File: src/rtl/lsu_pkg.sv
// Shared types and decode helpers for the LSU decode queue and its lane decoders.
package lsu_pkg;

   localparam logic [6:0] OPC_LOAD  = 7'b0000011;
   localparam logic [6:0] OPC_STORE = 7'b0100011;

   typedef enum logic [1:0] {
      SZ_B = 2'b00,
      SZ_H = 2'b01,
      SZ_W = 2'b10
   } lsu_size_e;

   typedef struct packed {
      logic       is_load;
      logic       zero_ext;
      lsu_size_e  size;
      logic [4:0] rs1;
      logic [4:0] rs2;
      logic [4:0] rd;
      logic [11:0] imm;
      logic [1:0] lane;
   } lsu_uop_t;

   // Loads: LB, LH, LW, LBU, LHU.
   function automatic logic load_f3_legal(input logic [2:0] f3);
      return (f3 == 3'd0) || (f3 == 3'd1) || (f3 == 3'd2) || (f3 == 3'd4) || (f3 == 3'd5);
   endfunction

   // Stores: SB, SH, SW.
   function automatic logic store_f3_legal(input logic [2:0] f3);
      return (f3 == 3'd0) || (f3 == 3'd1) || (f3 == 3'd2);
   endfunction

endpackage

File: src/rtl/lsu_lane_decode.sv
// Combinational decode of one memory-slot instruction into a load/store micro-op.
module lsu_lane_decode
   import lsu_pkg::*;
#(
   parameter int LANE_IDX = 0
) (
   input  logic [31:0] inst,
   output logic        valid_op,
   output logic        is_nop,
   output logic        illegal,
   output lsu_uop_t    uop
);

   logic [6:0] w_opc;
   logic [2:0] w_f3;
   logic       w_is_load;
   logic       w_is_store;

   assign w_opc      = inst[6:0];
   assign w_f3       = inst[14:12];
   assign is_nop     = (inst == 32'd0);
   assign w_is_load  = (w_opc == OPC_LOAD)  && load_f3_legal(w_f3);
   assign w_is_store = (w_opc == OPC_STORE) && store_f3_legal(w_f3);
   assign valid_op   = w_is_load || w_is_store;
   assign illegal    = !is_nop && !valid_op;

   always_comb begin
      uop = '0;
      if (valid_op) begin
         uop.is_load  = w_is_load;
         uop.zero_ext = w_is_load && w_f3[2];
         uop.size     = lsu_size_e'(w_f3[1:0]);
         uop.rs1      = inst[19:15];
         uop.rs2      = w_is_store ? inst[24:20] : 5'd0;
         uop.rd       = w_is_load ? inst[11:7] : 5'd0;
         uop.imm      = w_is_load ? inst[31:20] : {inst[31:25], inst[11:7]};
         uop.lane     = 2'(LANE_IDX);
      end
   end

endmodule

File: src/rtl/lsu_decode_queue.sv
// Multi-lane load/store decoder with a compacting FIFO toward the LSU execute stage.
// Optional performance counters are enabled with LSU_DECODE_QUEUE_PERF_EN.
module lsu_decode_queue
   import lsu_pkg::*;
#(
   parameter int NUM_LANES = 2,
   parameter int DEPTH     = 4
) (
   input  logic                         clk,
   input  logic                         rst_n,
   input  logic                         flush,
   input  logic                         in_valid,
   output logic                         in_ready,
   input  logic [NUM_LANES*32-1:0]      in_inst,
   output logic                         out_valid,
   input  logic                         out_ready,
   output lsu_uop_t                     out_uop,
   output logic                         illegal,
   output logic [NUM_LANES-1:0]         illegal_lanes,
   output logic [$clog2(DEPTH+1)-1:0]   count
`ifdef LSU_DECODE_QUEUE_PERF_EN
   ,
   output logic [15:0]                  perf_loads,
   output logic [15:0]                  perf_stores,
   output logic [15:0]                  perf_illegal
`endif
);

   localparam int PW = (DEPTH > 1) ? $clog2(DEPTH) : 1;
   localparam int CW = $clog2(DEPTH + 1);

   logic [PW-1:0]        r_wr_ptr;
   logic [PW-1:0]        r_rd_ptr;
   logic [CW-1:0]        r_count;
   lsu_uop_t             r_mem [DEPTH];
   lsu_uop_t             r_last_uop;
   logic                 r_illegal;
   logic [NUM_LANES-1:0] r_illegal_lanes;

   logic [NUM_LANES-1:0] w_valid_op;
   logic [NUM_LANES-1:0] w_is_nop;
   logic [NUM_LANES-1:0] w_lane_illegal;
   logic [NUM_LANES-1:0] w_ill_mask;
   lsu_uop_t             w_uop [NUM_LANES];
   logic [PW-1:0]        w_slot [NUM_LANES];
   logic [CW-1:0]        w_push_cnt;
   logic                 w_push;
   logic                 w_pop;
   lsu_uop_t             w_head;

   for (genvar g = 0; g < NUM_LANES; g++) begin : g_lane
      lsu_lane_decode #(.LANE_IDX(g)) u_dec (
         .inst     (in_inst[g*32 +: 32]),
         .valid_op (w_valid_op[g]),
         .is_nop   (w_is_nop[g]),
         .illegal  (w_lane_illegal[g]),
         .uop      (w_uop[g])
      );
   end

   assign w_ill_mask = w_lane_illegal & ~w_is_nop;

   // Handshake: a transfer happens on a cycle where valid && ready are both high at the
   // clock edge; flush forces both in_ready and out_valid low so nothing transfers.
   assign in_ready  = !flush && ((DEPTH - int'(r_count)) >= NUM_LANES);
   assign out_valid = !flush && (r_count != '0);
   assign w_push    = in_valid && in_ready;
   assign w_pop     = out_valid && out_ready;

   // Each legal lane lands at wr_ptr plus the number of legal lanes below it.
   always_comb begin
      w_push_cnt = '0;
      for (int i = 0; i < NUM_LANES; i++) begin
         w_slot[i] = PW'((int'(r_wr_ptr) + int'(w_push_cnt)) % DEPTH);
         if (w_valid_op[i]) w_push_cnt = w_push_cnt + CW'(1);
      end
   end

   assign w_head  = r_mem[r_rd_ptr];
   assign out_uop = (r_count != '0) ? w_head : r_last_uop;

   always_ff @(posedge clk) begin
      if (w_push) begin
         for (int i = 0; i < NUM_LANES; i++) begin
            if (w_valid_op[i]) r_mem[w_slot[i]] <= w_uop[i];
         end
      end
   end

   always_ff @(posedge clk or negedge rst_n) begin
      if (!rst_n) begin
         r_wr_ptr        <= '0;
         r_rd_ptr        <= '0;
         r_count         <= '0;
         r_last_uop      <= '0;
         r_illegal       <= 1'b0;
         r_illegal_lanes <= '0;
      end else begin
         r_illegal       <= w_push && (|w_ill_mask);
         r_illegal_lanes <= w_push ? w_ill_mask : '0;
         r_last_uop      <= out_uop;
         if (flush) begin
            r_wr_ptr <= '0;
            r_rd_ptr <= '0;
            r_count  <= '0;
         end else begin
            if (w_push) r_wr_ptr <= PW'((int'(r_wr_ptr) + int'(w_push_cnt)) % DEPTH);
            if (w_pop)  r_rd_ptr <= PW'((int'(r_rd_ptr) + 1) % DEPTH);
            r_count <= r_count + (w_push ? w_push_cnt : CW'(0)) - (w_pop ? CW'(1) : CW'(0));
         end
      end
   end

   assign illegal       = r_illegal;
   assign illegal_lanes = r_illegal_lanes;
   assign count         = r_count;

`ifdef LSU_DECODE_QUEUE_PERF_EN
   logic [15:0] r_perf_loads;
   logic [15:0] r_perf_stores;
   logic [15:0] r_perf_illegal;
   logic [CW-1:0] w_n_loads;
   logic [CW-1:0] w_n_stores;
   logic [CW-1:0] w_n_illegal;

   function automatic logic [15:0] sat_add(input logic [15:0] a, input logic [CW-1:0] n);
      logic [16:0] s;
      s = {1'b0, a} + 17'(n);
      return s[16] ? 16'hFFFF : s[15:0];
   endfunction

   always_comb begin
      w_n_loads   = '0;
      w_n_stores  = '0;
      w_n_illegal = '0;
      for (int i = 0; i < NUM_LANES; i++) begin
         if (w_valid_op[i] && w_uop[i].is_load)  w_n_loads   = w_n_loads + CW'(1);
         if (w_valid_op[i] && !w_uop[i].is_load) w_n_stores  = w_n_stores + CW'(1);
         if (w_ill_mask[i])                      w_n_illegal = w_n_illegal + CW'(1);
      end
   end

   // Counters survive flush; only reset clears them.
   always_ff @(posedge clk or negedge rst_n) begin
      if (!rst_n) begin
         r_perf_loads   <= '0;
         r_perf_stores  <= '0;
         r_perf_illegal <= '0;
      end else if (w_push) begin
         r_perf_loads   <= sat_add(r_perf_loads, w_n_loads);
         r_perf_stores  <= sat_add(r_perf_stores, w_n_stores);
         r_perf_illegal <= sat_add(r_perf_illegal, w_n_illegal);
      end
   end

   assign perf_loads   = r_perf_loads;
   assign perf_stores  = r_perf_stores;
   assign perf_illegal = r_perf_illegal;
`endif

endmodule
File: config.mk
export PLATFORM = ihp-sg13g2
export DESIGN_NAME = lsu_decode_queue
export DESIGN_NICKNAME = d
export VERILOG_FILES = /design/src/rtl/lsu_pkg.sv /design/src/rtl/lsu_lane_decode.sv /design/src/rtl/lsu_decode_queue.sv
export SDC_FILE = /design/constraint.sdc
export NUM_CORES = 1
export LEC_CHECK = 0
export ABC_AREA = 1
export BUFFER_PORTS_ARGS = -buffer_cell sg13g2_buf_2
export CORE_AREA = 24 24 163 220
export DETAILED_ROUTE_END_ITERATION = 10
export DIE_AREA = 0 0 187 244
export PLACE_DENSITY = 0.85
export SLEW_MARGIN = 25
export SYNTH_ARGS = -nofsm -noshare
export SYNTH_HDL_FRONTEND = slang
export SYNTH_SLANG_ARGS = --single-unit
File: constraint.sdc
create_clock -name clk -period 3.72 [get_ports clk]
set_clock_uncertainty 0.2 [all_clocks]
set_input_delay 0.186 -clock clk [delete_from_list [all_inputs] [get_ports clk]]
set_output_delay 0.186 -clock clk [all_outputs]
set_load 0.01 [all_outputs]
# [Yosys cells after proc, flatten, opt, wreduce, memory -nomap -nowiden]
# Memory sizes are Yosys's and may differ from the RTL's.
# Cells that the tools add are included.
[word_totals] in_bits=69 out_inout_bits=41 mem_count=1 wordCells=97 reg_bits=43 ram_bits=132
[mem_list] memory="r_mem" words=4 word_bits=33 rd=1 rd_ports_with_merged_regs=0 wr=2 line_no="lsu_decode_queue.sv:35" rtl="lsu_uop_t r_mem [DEPTH];"
[op_classes] n_mux=25 n_reduce_logical=36 n_eq_ne=12 magnitude_cmp=1 bitwise=2 addsub=7
[op_table] cell="33-bit two-way mux" n=3
[op_table] cell="32-bit zero test" n=2
[op_table] cell="5-bit two-way mux" n=6
[op_table] cell="7-bit by 2-bit == test with 1-bit output (second input constant)" n=2
[op_table] cell="7-bit by 6-bit == test with 1-bit output (second input constant)" n=2
[op_table] cell="1-bit logical AND" n=13
[op_table] cell="3-bit == test (second input constant)" n=4
[op_table] cell="1-bit logical OR" n=10
[op_table] cell="2-bit two-way mux" n=5
[op_table] cell="3-bit two-way mux" n=3
[op_table] cell="1-bit two-way mux" n=8
[op_table] cell="3-bit by 1-bit == test with 1-bit output (second input constant)" n=2
[op_table] cell="3-bit by 2-bit == test with 1-bit output (second input constant)" n=2
[op_table] cell="3-bit zero test" n=2
[op_table] cell="1-bit zero test" n=5
[op_table] cell="2-bit adder" n=2
[op_table] cell="4-bit by 3-bit >= comparator with 1-bit output (second input constant)" n=1
[op_table] cell="2-bit nonzero test" n=2
[op_table] cell="3-bit by 3-bit subtractor with 4-bit output (first input constant)" n=1
[op_table] cell="3-bit by 1-bit adder with 3-bit output (second input constant)" n=1
[op_table] cell="3-bit adder" n=1
[op_table] cell="3-bit nonzero test" n=1
[op_table] cell="3-bit by 1-bit subtractor with 3-bit output" n=1
[op_table] cell="2-bit by 1-bit adder with 2-bit output (second input constant)" n=1
[op_table] cell="3 further kinds" n=3

# [Logic depth before layout (Yosys ltp)]
# Gate-level depths: netlist (run 1).
[logic_depth] ltp_word=14 depth_mapped=16

# [Hierarchy]
# From an unflattened synthesis (run 1), not the netlist that was laid out.
[unflattened] hier_cells=1116 area_unflattened_um2=17182.7
[by_module_without_submodules] module="lsu_decode_queue" area_per_inst_um2=15597.0 seq_area_each_um2=8573.0 cells_each=936 instances=1
[by_module_without_submodules] module="lsu_lane_decode" area_per_inst_um2=792.9 seq_area_each_um2=0.0 cells_each=90 instances=2

# [Worst setup path before layout (run 1)]
# Ideal clock, no wire load.
[synth_timing] path_kind="input port to flip-flop" from="input in_inst[14]" to="memory r_mem[3][10] (netlist bit)" arrival_time_ns=1.414 path_stages=16 path_slack_ns=1.980 cell_sequence="buf_8 > nor2_2 > nor2_2 > nor2_1 > nand2_2 > buf_8 > nand2_2 > nand2_2 > xnor2_1 > nor2_2 > buf_4 > nor2_2 > buf_8 > inv_8 > buf_16 > o21ai_1"
[synth_rtl] item="from (decl)" line_no="lsu_decode_queue.sv:14" rtl="input logic [NUM_LANES*32-1:0] in_inst,"
[synth_rtl] item="to (decl)" line_no="lsu_decode_queue.sv:35"

==> impl_metrics.env, run 1 <==
export IMPL_hold_path_startpoint="in_inst[28]"
export IMPL_ys_seq_area_share_pct=49.7
export IMPL_crit_type="in -> reg"
export IMPL_die_area_um2=45600
export IMPL_diodes=0
export IMPL_final_nets=1581
export IMPL_fillers=1047
export IMPL_p_seq_share_pct=49.8
export IMPL_synth_seq_cells=171
export IMPL_die_w_um=187
export IMPL_timing_rr_start="count[1]"
export IMPL_fin_crit_sh_pct=74.7
export IMPL_metal3_usage_pct=17.8
export IMPL_finalCriticalPeriod_ns=2.78
export IMPL_grt_pass1_vias=9207
export IMPL_r2r_slack_ns=1.09
export IMPL_synth_top_area_share_pct=49.7
export IMPL_hold_violations=0
export IMPL_drive_gt1_share_pct=12.7
export IMPL_die_h_um=244
export IMPL_groute_usage_overall_pct=13.1
export IMPL_cts_made_buffers=49
export IMPL_hpwlAfterDp_um=32800
export IMPL_n_tap_cell=0
export IMPL_synth_top_flop_cell="dfrbpq_1"
export IMPL_core_area_um2=26700
export IMPL_synth_area_leaders="dfrbpq_1, o21ai_1, a22oi_1"
export IMPL_drc_errors=0
export IMPL_status="finished, violations left"
export IMPL_cts_sinks=171
export IMPL_num_rows=51
export IMPL_drv_cap=0
export IMPL_cts_setup_buffers=0
export IMPL_p_sw_uw=1140
export IMPL_initial_core_util_pct=63.0
export IMPL_drtIter0Drc=1068
export IMPL_multiInputGateArea_um2=6760
export IMPL_crit_fanout=8
export IMPL_synth_area_leader_cell="dfrbpq_1"
export IMPL_hold_end="r_mem[2][10]"
export IMPL_grt_busiest_layer="Metal2"
export IMPL_syn_area_um2=16800
export IMPL_grt_first_pass_wirelength_um=66600
export IMPL_rsz0062_at_grt="false"
export IMPL_clockPowerShare_pct=35.2
export IMPL_switching_share_pct=21.2
export IMPL_clock_latency_ns=0.37
export IMPL_cp_arrival_ns=2.82
export IMPL_drt_wl_total_um=44500
export IMPL_cts_htree_levels=5
export IMPL_combPwrFrac_pct=15.0
export IMPL_drv_slew=0
export IMPL_ctsRootBufferMaster="buf_8"
export IMPL_setup_worst_path_end_class="register"
export IMPL_grt_max_degree=17
export IMPL_crit_family="buffers and inverters"
export IMPL_internal_power_uw=4250
export IMPL_r2r_end="r_mem[0][16]"
export IMPL_setup_worst_path_start_class="primary input"
export IMPL_synth_distinct_cells=29
export IMPL_worst_path_buf_inv=7
export IMPL_vias=9861
export IMPL_hold_class="in -> reg"
export IMPL_ir_worst_vdd_mv=6.18
export IMPL_violations="max-fanout violations"
export IMPL_ff2ff_path_depth=13
export IMPL_cp_slowest_cell="dlygate4sd3_1"
export IMPL_finalSetupViolCount=0
export IMPL_boundaryPins=110
export IMPL_finalSetupTns_ns=0
export IMPL_critPathMaxStageDelay_ns=0.42
export IMPL_port_buffer_count=109
export IMPL_wire_per_inst_um=29.2
export IMPL_metal2_usage_pct=35.3
export IMPL_slew_headroom_pct=65.1
export IMPL_power_leakage_uw=0.512
export IMPL_overflow=0
export IMPL_final_core_util_pct=79.3
export IMPL_syn_avg_cell_area_um2=14.7
export IMPL_drtAntennaViolNets=0
export IMPL_fmax_mhz=360
export IMPL_worstMarginPinSlew_ns=0.875
export IMPL_cts_clk_slew_worst_paths_ns=0.03
export IMPL_cts_tree="done"
export IMPL_crit_required_ns=3.76
export IMPL_crit_chain="dlygate4sd3_1 > buf_2 > inv_1 > nand3_1 > nor2b_1 > buf_1 > inv_1 > nor2_2 > nand2_2 > nor2_1 > buf_1 > nor3_2 > nand2_1 > nand3_1 > dlygate4sd3_1"
export IMPL_syn_instance_count=1146
export IMPL_drt_vias_per_instance=6.48
export IMPL_dr_pass1_iters=5
export IMPL_syn_to_final_growth_pct=25.9
export IMPL_gp_congestion=0.586
export IMPL_yosysWarnings=1
export IMPL_hold_depth=5
export IMPL_clockBufferDepth=3
export IMPL_power_total_uw=5400
export IMPL_register_area_um2=8380
export IMPL_grtUsagemetal4_pct=1.29
export IMPL_drv_fanout=1
export IMPL_power_density_nw_per_um2=254
export IMPL_antenna_found_initial=0
## cell usage in the layout (no fill, tap or decap), types with 32 or more instances in the layout
cell and count:
a21oi_1 110, buf_8 33, a22oi_1 100, dfrbpq_1 171, buf_2 112, nor2_1 75
buf_1 87, inv_1 177, nand3_1 32, tiehi 128, o21ai_1 175, nand2_1 121
dlygate4sd3_1 61
## logic make-up (layout without fill, tap and decap cells)
| logic type | after synthesis | after routing | share of synthesized area [%] |
|---|---|---|---|
| flip-flops | 171 | 171 | 49.7 |
| other | 1 | 128 | 0.0431 |
| buffers and inverters | 242 | 490 | 10.1 |
| AND/OR/NAND/NOR | 309 | 309 | 15.2 |
| XOR/XNOR | 4 | 4 | 0.345 |
| AO/OA/AOI/OAI | 414 | 414 | 24.0 |
| multiplexers | 5 | 5 | 0.539 |
## metrics by stage
| stage | hold WS (ns) | cells | instance area, um^2 | setup slack (ns) |
|---|---|---|---|---|
| 6_report | 0.0226 | 1521 | 21200 | 0.942 |
| 5_1_grt | 0.00880 | 1521 | 21200 | 0.884 |
| 4_1_cts | 0.000214 | 1521 | 21200 | 1.10 |
| 3_5_place_dp | 0.0676 | 1400 | 18700 | 1.31 |
| 3_3_place_gp | 0.0647 | 1400 | 18700 | 1.40 |
| 2_1_floorplan | 0.0718 | 1273 | 17800 | 1.98 |
## power groups by stage
| stage | Clock (uW) | Combinational [uW] | Sequential [uW] |
|---|---|---|---|
| global placement | 0 | 742 | 2700 |
| finish | 1900 | 809 | 2690 |
| detailed placement | 0 | 761 | 2700 |
| CTS | 1900 | 800 | 2690 |
| global route | 1980 | 900 | 2700 |
| floorplan | 0 | 441 | 2690 |
## registers in the layout, indices dropped and copies added, names as in the netlist
signal         count
count              3
illegal            1
illegal_lanes      2
r_last_uop        33
r_mem            128
r_rd_ptr           2
r_wr_ptr           2
## layout make-up
cell class              count  share of cell area, %
clock buffers              49                   7.09
clock inverters            11                  0.282
inverters                 170                   4.45
multi-input cells         732                   31.9
flip-flops and latches    171                   39.5
tie cells                 128                   4.38
repair buffers            260                   12.5
## cell usage after synthesis, types with 5 or more instances
cell and n:
nor2_1 75, buf_4 7, dfrbpq_1 171, buf_2 18, nor3_2 6, nand2_2 10
a21oi_1 110, nand4_1 10, o21ai_1 175, a22oi_1 100, nand3_1 32, nand2_1 121
mux2_1 5, buf_8 5, nor4_1 8, nor2_2 11, buf_1 40, nor2b_1 19
a21o_1 29, inv_1 166, nor3_1 9
## routing by layer
layer	share of wire (%)	routed length (um)
Metal3	39	17400
Metal5	0.031	14
Metal4	12	5190
Metal2	49	21900
## worst register-to-register path, delay by kind of cell (launching register included)
| family | cells | stage delay [ns] |
|---|---|---|
| AND/OR/NAND/NOR | 9 | 1.02 |
| buffers and inverters | 4 | 1.04 |
| flip-flops | 1 | 0.23 |
## repair_timing
item / in CTS / in global routing
hold endpoints to repair: 103 / 0
resized for setup: 0 / 0
hold buffers: 61 / 0
## worst max path at each step
stage	to	slack (ns)	start	depth (start not counted)
after floorplan	r_mem[3][10]	1.98	in_inst[14]	16
after global placement	r_mem[3][19]	1.40	in_inst[6]	14
after CTS	out_uop[22]	1.10	count[1]	7
after detailed placement	r_mem[1][21]	1.31	in_inst[34]	13
after global routing	r_mem[1][13]	0.88	in_inst[46]	15
final	r_mem[0][16]	0.94	flush	15
(Power assumes the default switching activity.)
==> inputs of run 2 (changes only) <==
--- a/config.mk
+++ b/config.mk
@@ -7,10 +7,10 @@
 export LEC_CHECK = 0
 export ABC_AREA = 1
 export BUFFER_PORTS_ARGS = -buffer_cell sg13g2_buf_2
-export CORE_AREA = 24 24 163 220
+export CORE_AREA = 24 24 176 239
 export DETAILED_ROUTE_END_ITERATION = 10
-export DIE_AREA = 0 0 187 244
-export PLACE_DENSITY = 0.85
+export DIE_AREA = 0 0 200 263
+export PLACE_DENSITY = 0.75
 export SLEW_MARGIN = 25
 export SYNTH_ARGS = -nofsm -noshare
 export SYNTH_HDL_FRONTEND = slang
==> constraint.sdc (replaced) <==
create_clock -name clk -period 2.5 [get_ports clk]
set_clock_uncertainty 0.2 [all_clocks]
set_input_delay 0.125 -clock clk [delete_from_list [all_inputs] [get_ports clk]]
set_output_delay 0.125 -clock clk [all_outputs]
set_load 0.01 [all_outputs]
==> run 2 against run 1 <==
  * The run still ends with max-fanout violations unresolved
  * Via count shrank 1.4%
  * Largest power group unchanged
  * Sequential power increased by 49%
  * Utilization is 12 points lower
  * Power up 49%
  * Register-to-register slack lost 0.93 ns
  * Wire length up 1.0%
  * Combinational power rose by 48%
  * First-iteration DRC count shrank 18%
  * Sequential cell count stayed put
  * Count of clock-buffer cells in the layout unchanged
==> impl_metrics.env, run 2 (same netlist as run 1, synthesis figures left out) <==
export IMPL_fin_crit_sh_pct=97.7
export IMPL_grt_first_pass_wirelength_um=66800
export IMPL_n_tap_cell=0
export IMPL_die_area_um2=52600
export IMPL_dr_pass1_iters=5
export IMPL_critPathMaxStageDelay_ns=0.40
export IMPL_num_rows=56
export IMPL_timing_rr_start="count[1]"
export IMPL_crit_family="buffers and inverters"
export IMPL_grt_pass1_vias=9255
export IMPL_hold_path_startpoint="in_inst[0]"
export IMPL_finalCriticalPeriod_ns=2.44
export IMPL_drv_cap=0
export IMPL_drc_errors=0
export IMPL_die_h_um=263
export IMPL_final_core_util_pct=67.6
export IMPL_vias=9724
export IMPL_ctsRootBufferMaster="buf_8"
export IMPL_worst_path_buf_inv=6
export IMPL_ff2ff_path_depth=12
export IMPL_final_nets=1622
export IMPL_drtIter0Drc=873
export IMPL_finalSetupTns_ns=0
export IMPL_final_cell_mix="inv_1, o21ai_1, dfrbpq_1"
export IMPL_crit_chain="dlygate4sd3_1 > buf_2 > nand2_1 > nand2b_1 > inv_1 > nand3_1 > nand2_1 > nand2_1 > nand2b_1 > nor2_2 > buf_2 > buf_2 > a22oi_1 > dlygate4sd3_1 > o21ai_1"
export IMPL_pre_cts_slack_ns=0.327
export IMPL_cts_htree_levels=5
export IMPL_path_depth=15
export IMPL_wire_per_inst_um=28.8
export IMPL_antenna_found_initial=0
export IMPL_overflow=0
export IMPL_drive_gt1_share_pct=13.1
export IMPL_hold_violations=0
export IMPL_cts_made_buffers=49
export IMPL_whs_ns=0.0438
export IMPL_die_w_um=200
export IMPL_final_area_um2=21700
export IMPL_finalSetupViolCount=0
export IMPL_initial_core_util_pct=52.5
export IMPL_drt_vias_per_instance=6.23
export IMPL_power_leakage_uw=0.795
export IMPL_cts_clk_slew_worst_paths_ns=0.03
export IMPL_largest_reg_flops=128
export IMPL_cp_slowest_cell="dlygate4sd3_1"
export IMPL_port_buffer_count=109
export IMPL_setup_worst_path_end_class="register"
export IMPL_crit_fanout=8
export IMPL_cts_tree="done"
export IMPL_slew_headroom_pct=83.2
export IMPL_setup_ws_ns=0.0578
export IMPL_violations="max-fanout violations"
export IMPL_cp_arrival_ns=2.49
export IMPL_drtAntennaViolNets=0
export IMPL_drv_slew=0
export IMPL_grt_max_degree=17
export IMPL_drv_fanout=1
export IMPL_syn_to_final_growth_pct=28.9
export IMPL_crit_type="in -> reg"
export IMPL_boundaryPins=110
export IMPL_setup_worst_path_start_class="primary input"
export IMPL_layout_commonest_cell="inv_1"
export IMPL_clockBufferDepth=3
export IMPL_worstMarginPinSlew_ns=0.421
export IMPL_gp_congestion=0.612
export IMPL_core_area_um2=32100
export IMPL_cts_sinks=171
export IMPL_groute_usage_overall_pct=11.3
export IMPL_crit_start="in_inst[32]"
export IMPL_clock_latency_ns=0.38
export IMPL_power_density_nw_per_um2=370
export IMPL_fmax_mhz=409
export IMPL_status="finished, violations left"
export IMPL_placed_area_um2=18800
export IMPL_crit_required_ns=2.54
export IMPL_diodes=0
export IMPL_hold_class="in -> reg"
export IMPL_drt_wl_total_um=44900
export IMPL_ir_worst_vdd_mv=11.3
export IMPL_hold_depth=7
export IMPL_hpwlAfterDp_um=34200
run 2: changes by cell type in the layout (fill, tap and decap cells not counted), sizes merged:
cell,change
dlygate4sd3,+18
buf,+23
run 2: what timing repair did:
action,4_1_cts,5_1_grt
setup endpoints to repair,0,11
resized for setup,0,7
hold buffers,79,0
endpoints found under the hold margin,126,0
setup buffers,0,13
run 2: layout make-up:
cell class | count | area [um^2]
Fill cell | 1592 | 10400
Clock buffer | 49 | 1500
Sequential cell | 171 | 8380
Timing Repair Buffer | 301 | 3140
Tie cell | 128 | 929
Clock inverter | 11 | 59.9
Inverter | 170 | 945
Multi-Input combinational cell | 732 | 6760
run 2: worst register-to-register path, stage delays in order, from the launching register on:
cell           delay (ns)
dfrbpq_1             0.22
nand2_1              0.06
nand3_1              0.10
nor2b_1              0.17
inv_1                0.17
nor2_1               0.15
nand2_2              0.11
inv_2                0.11
buf_1                0.17
buf_1                0.20
a22oi_1              0.12
dlygate4sd3_1        0.41
o21ai_1              0.04
run 2: routing by layer:
layer | up-vias | wire [um] | GRT usage [%]
Metal1 | 4704 | - | -
Metal2 | 4392 | 22800 | 30.1
Metal3 | 624 | 17300 | 15.5
Metal4 | 4 | 4780 | 1.41
Metal5 | - | 30 | 0
run 2: final timing paths:
check,endpoint,slack [ns]
max,r_mem[3][11],0.06
min,illegal_lanes[0],0.04
max reg2reg,r_mem[3][13],0.16
min reg2reg,r_last_uop[1],0.07
max in group asynchronous,r_last_uop[21],1.39
min in group asynchronous,r_last_uop[17],0.20
run 2: report_power, final:
| group | switching [uW] | internal, uW |
|---|---|---|
| Clock | 918 | 1910 |
| Sequential | 73.8 | 3930 |
| Combinational | 706 | 495 |
run 2: metrics by stage:
step                total power, uW  instances
finish                         8040       1562
detailed placement             5170       1410
floorplan                      4660       1273
global route                   8330       1562
global placement               5150       1410
CTS                            8040       1549
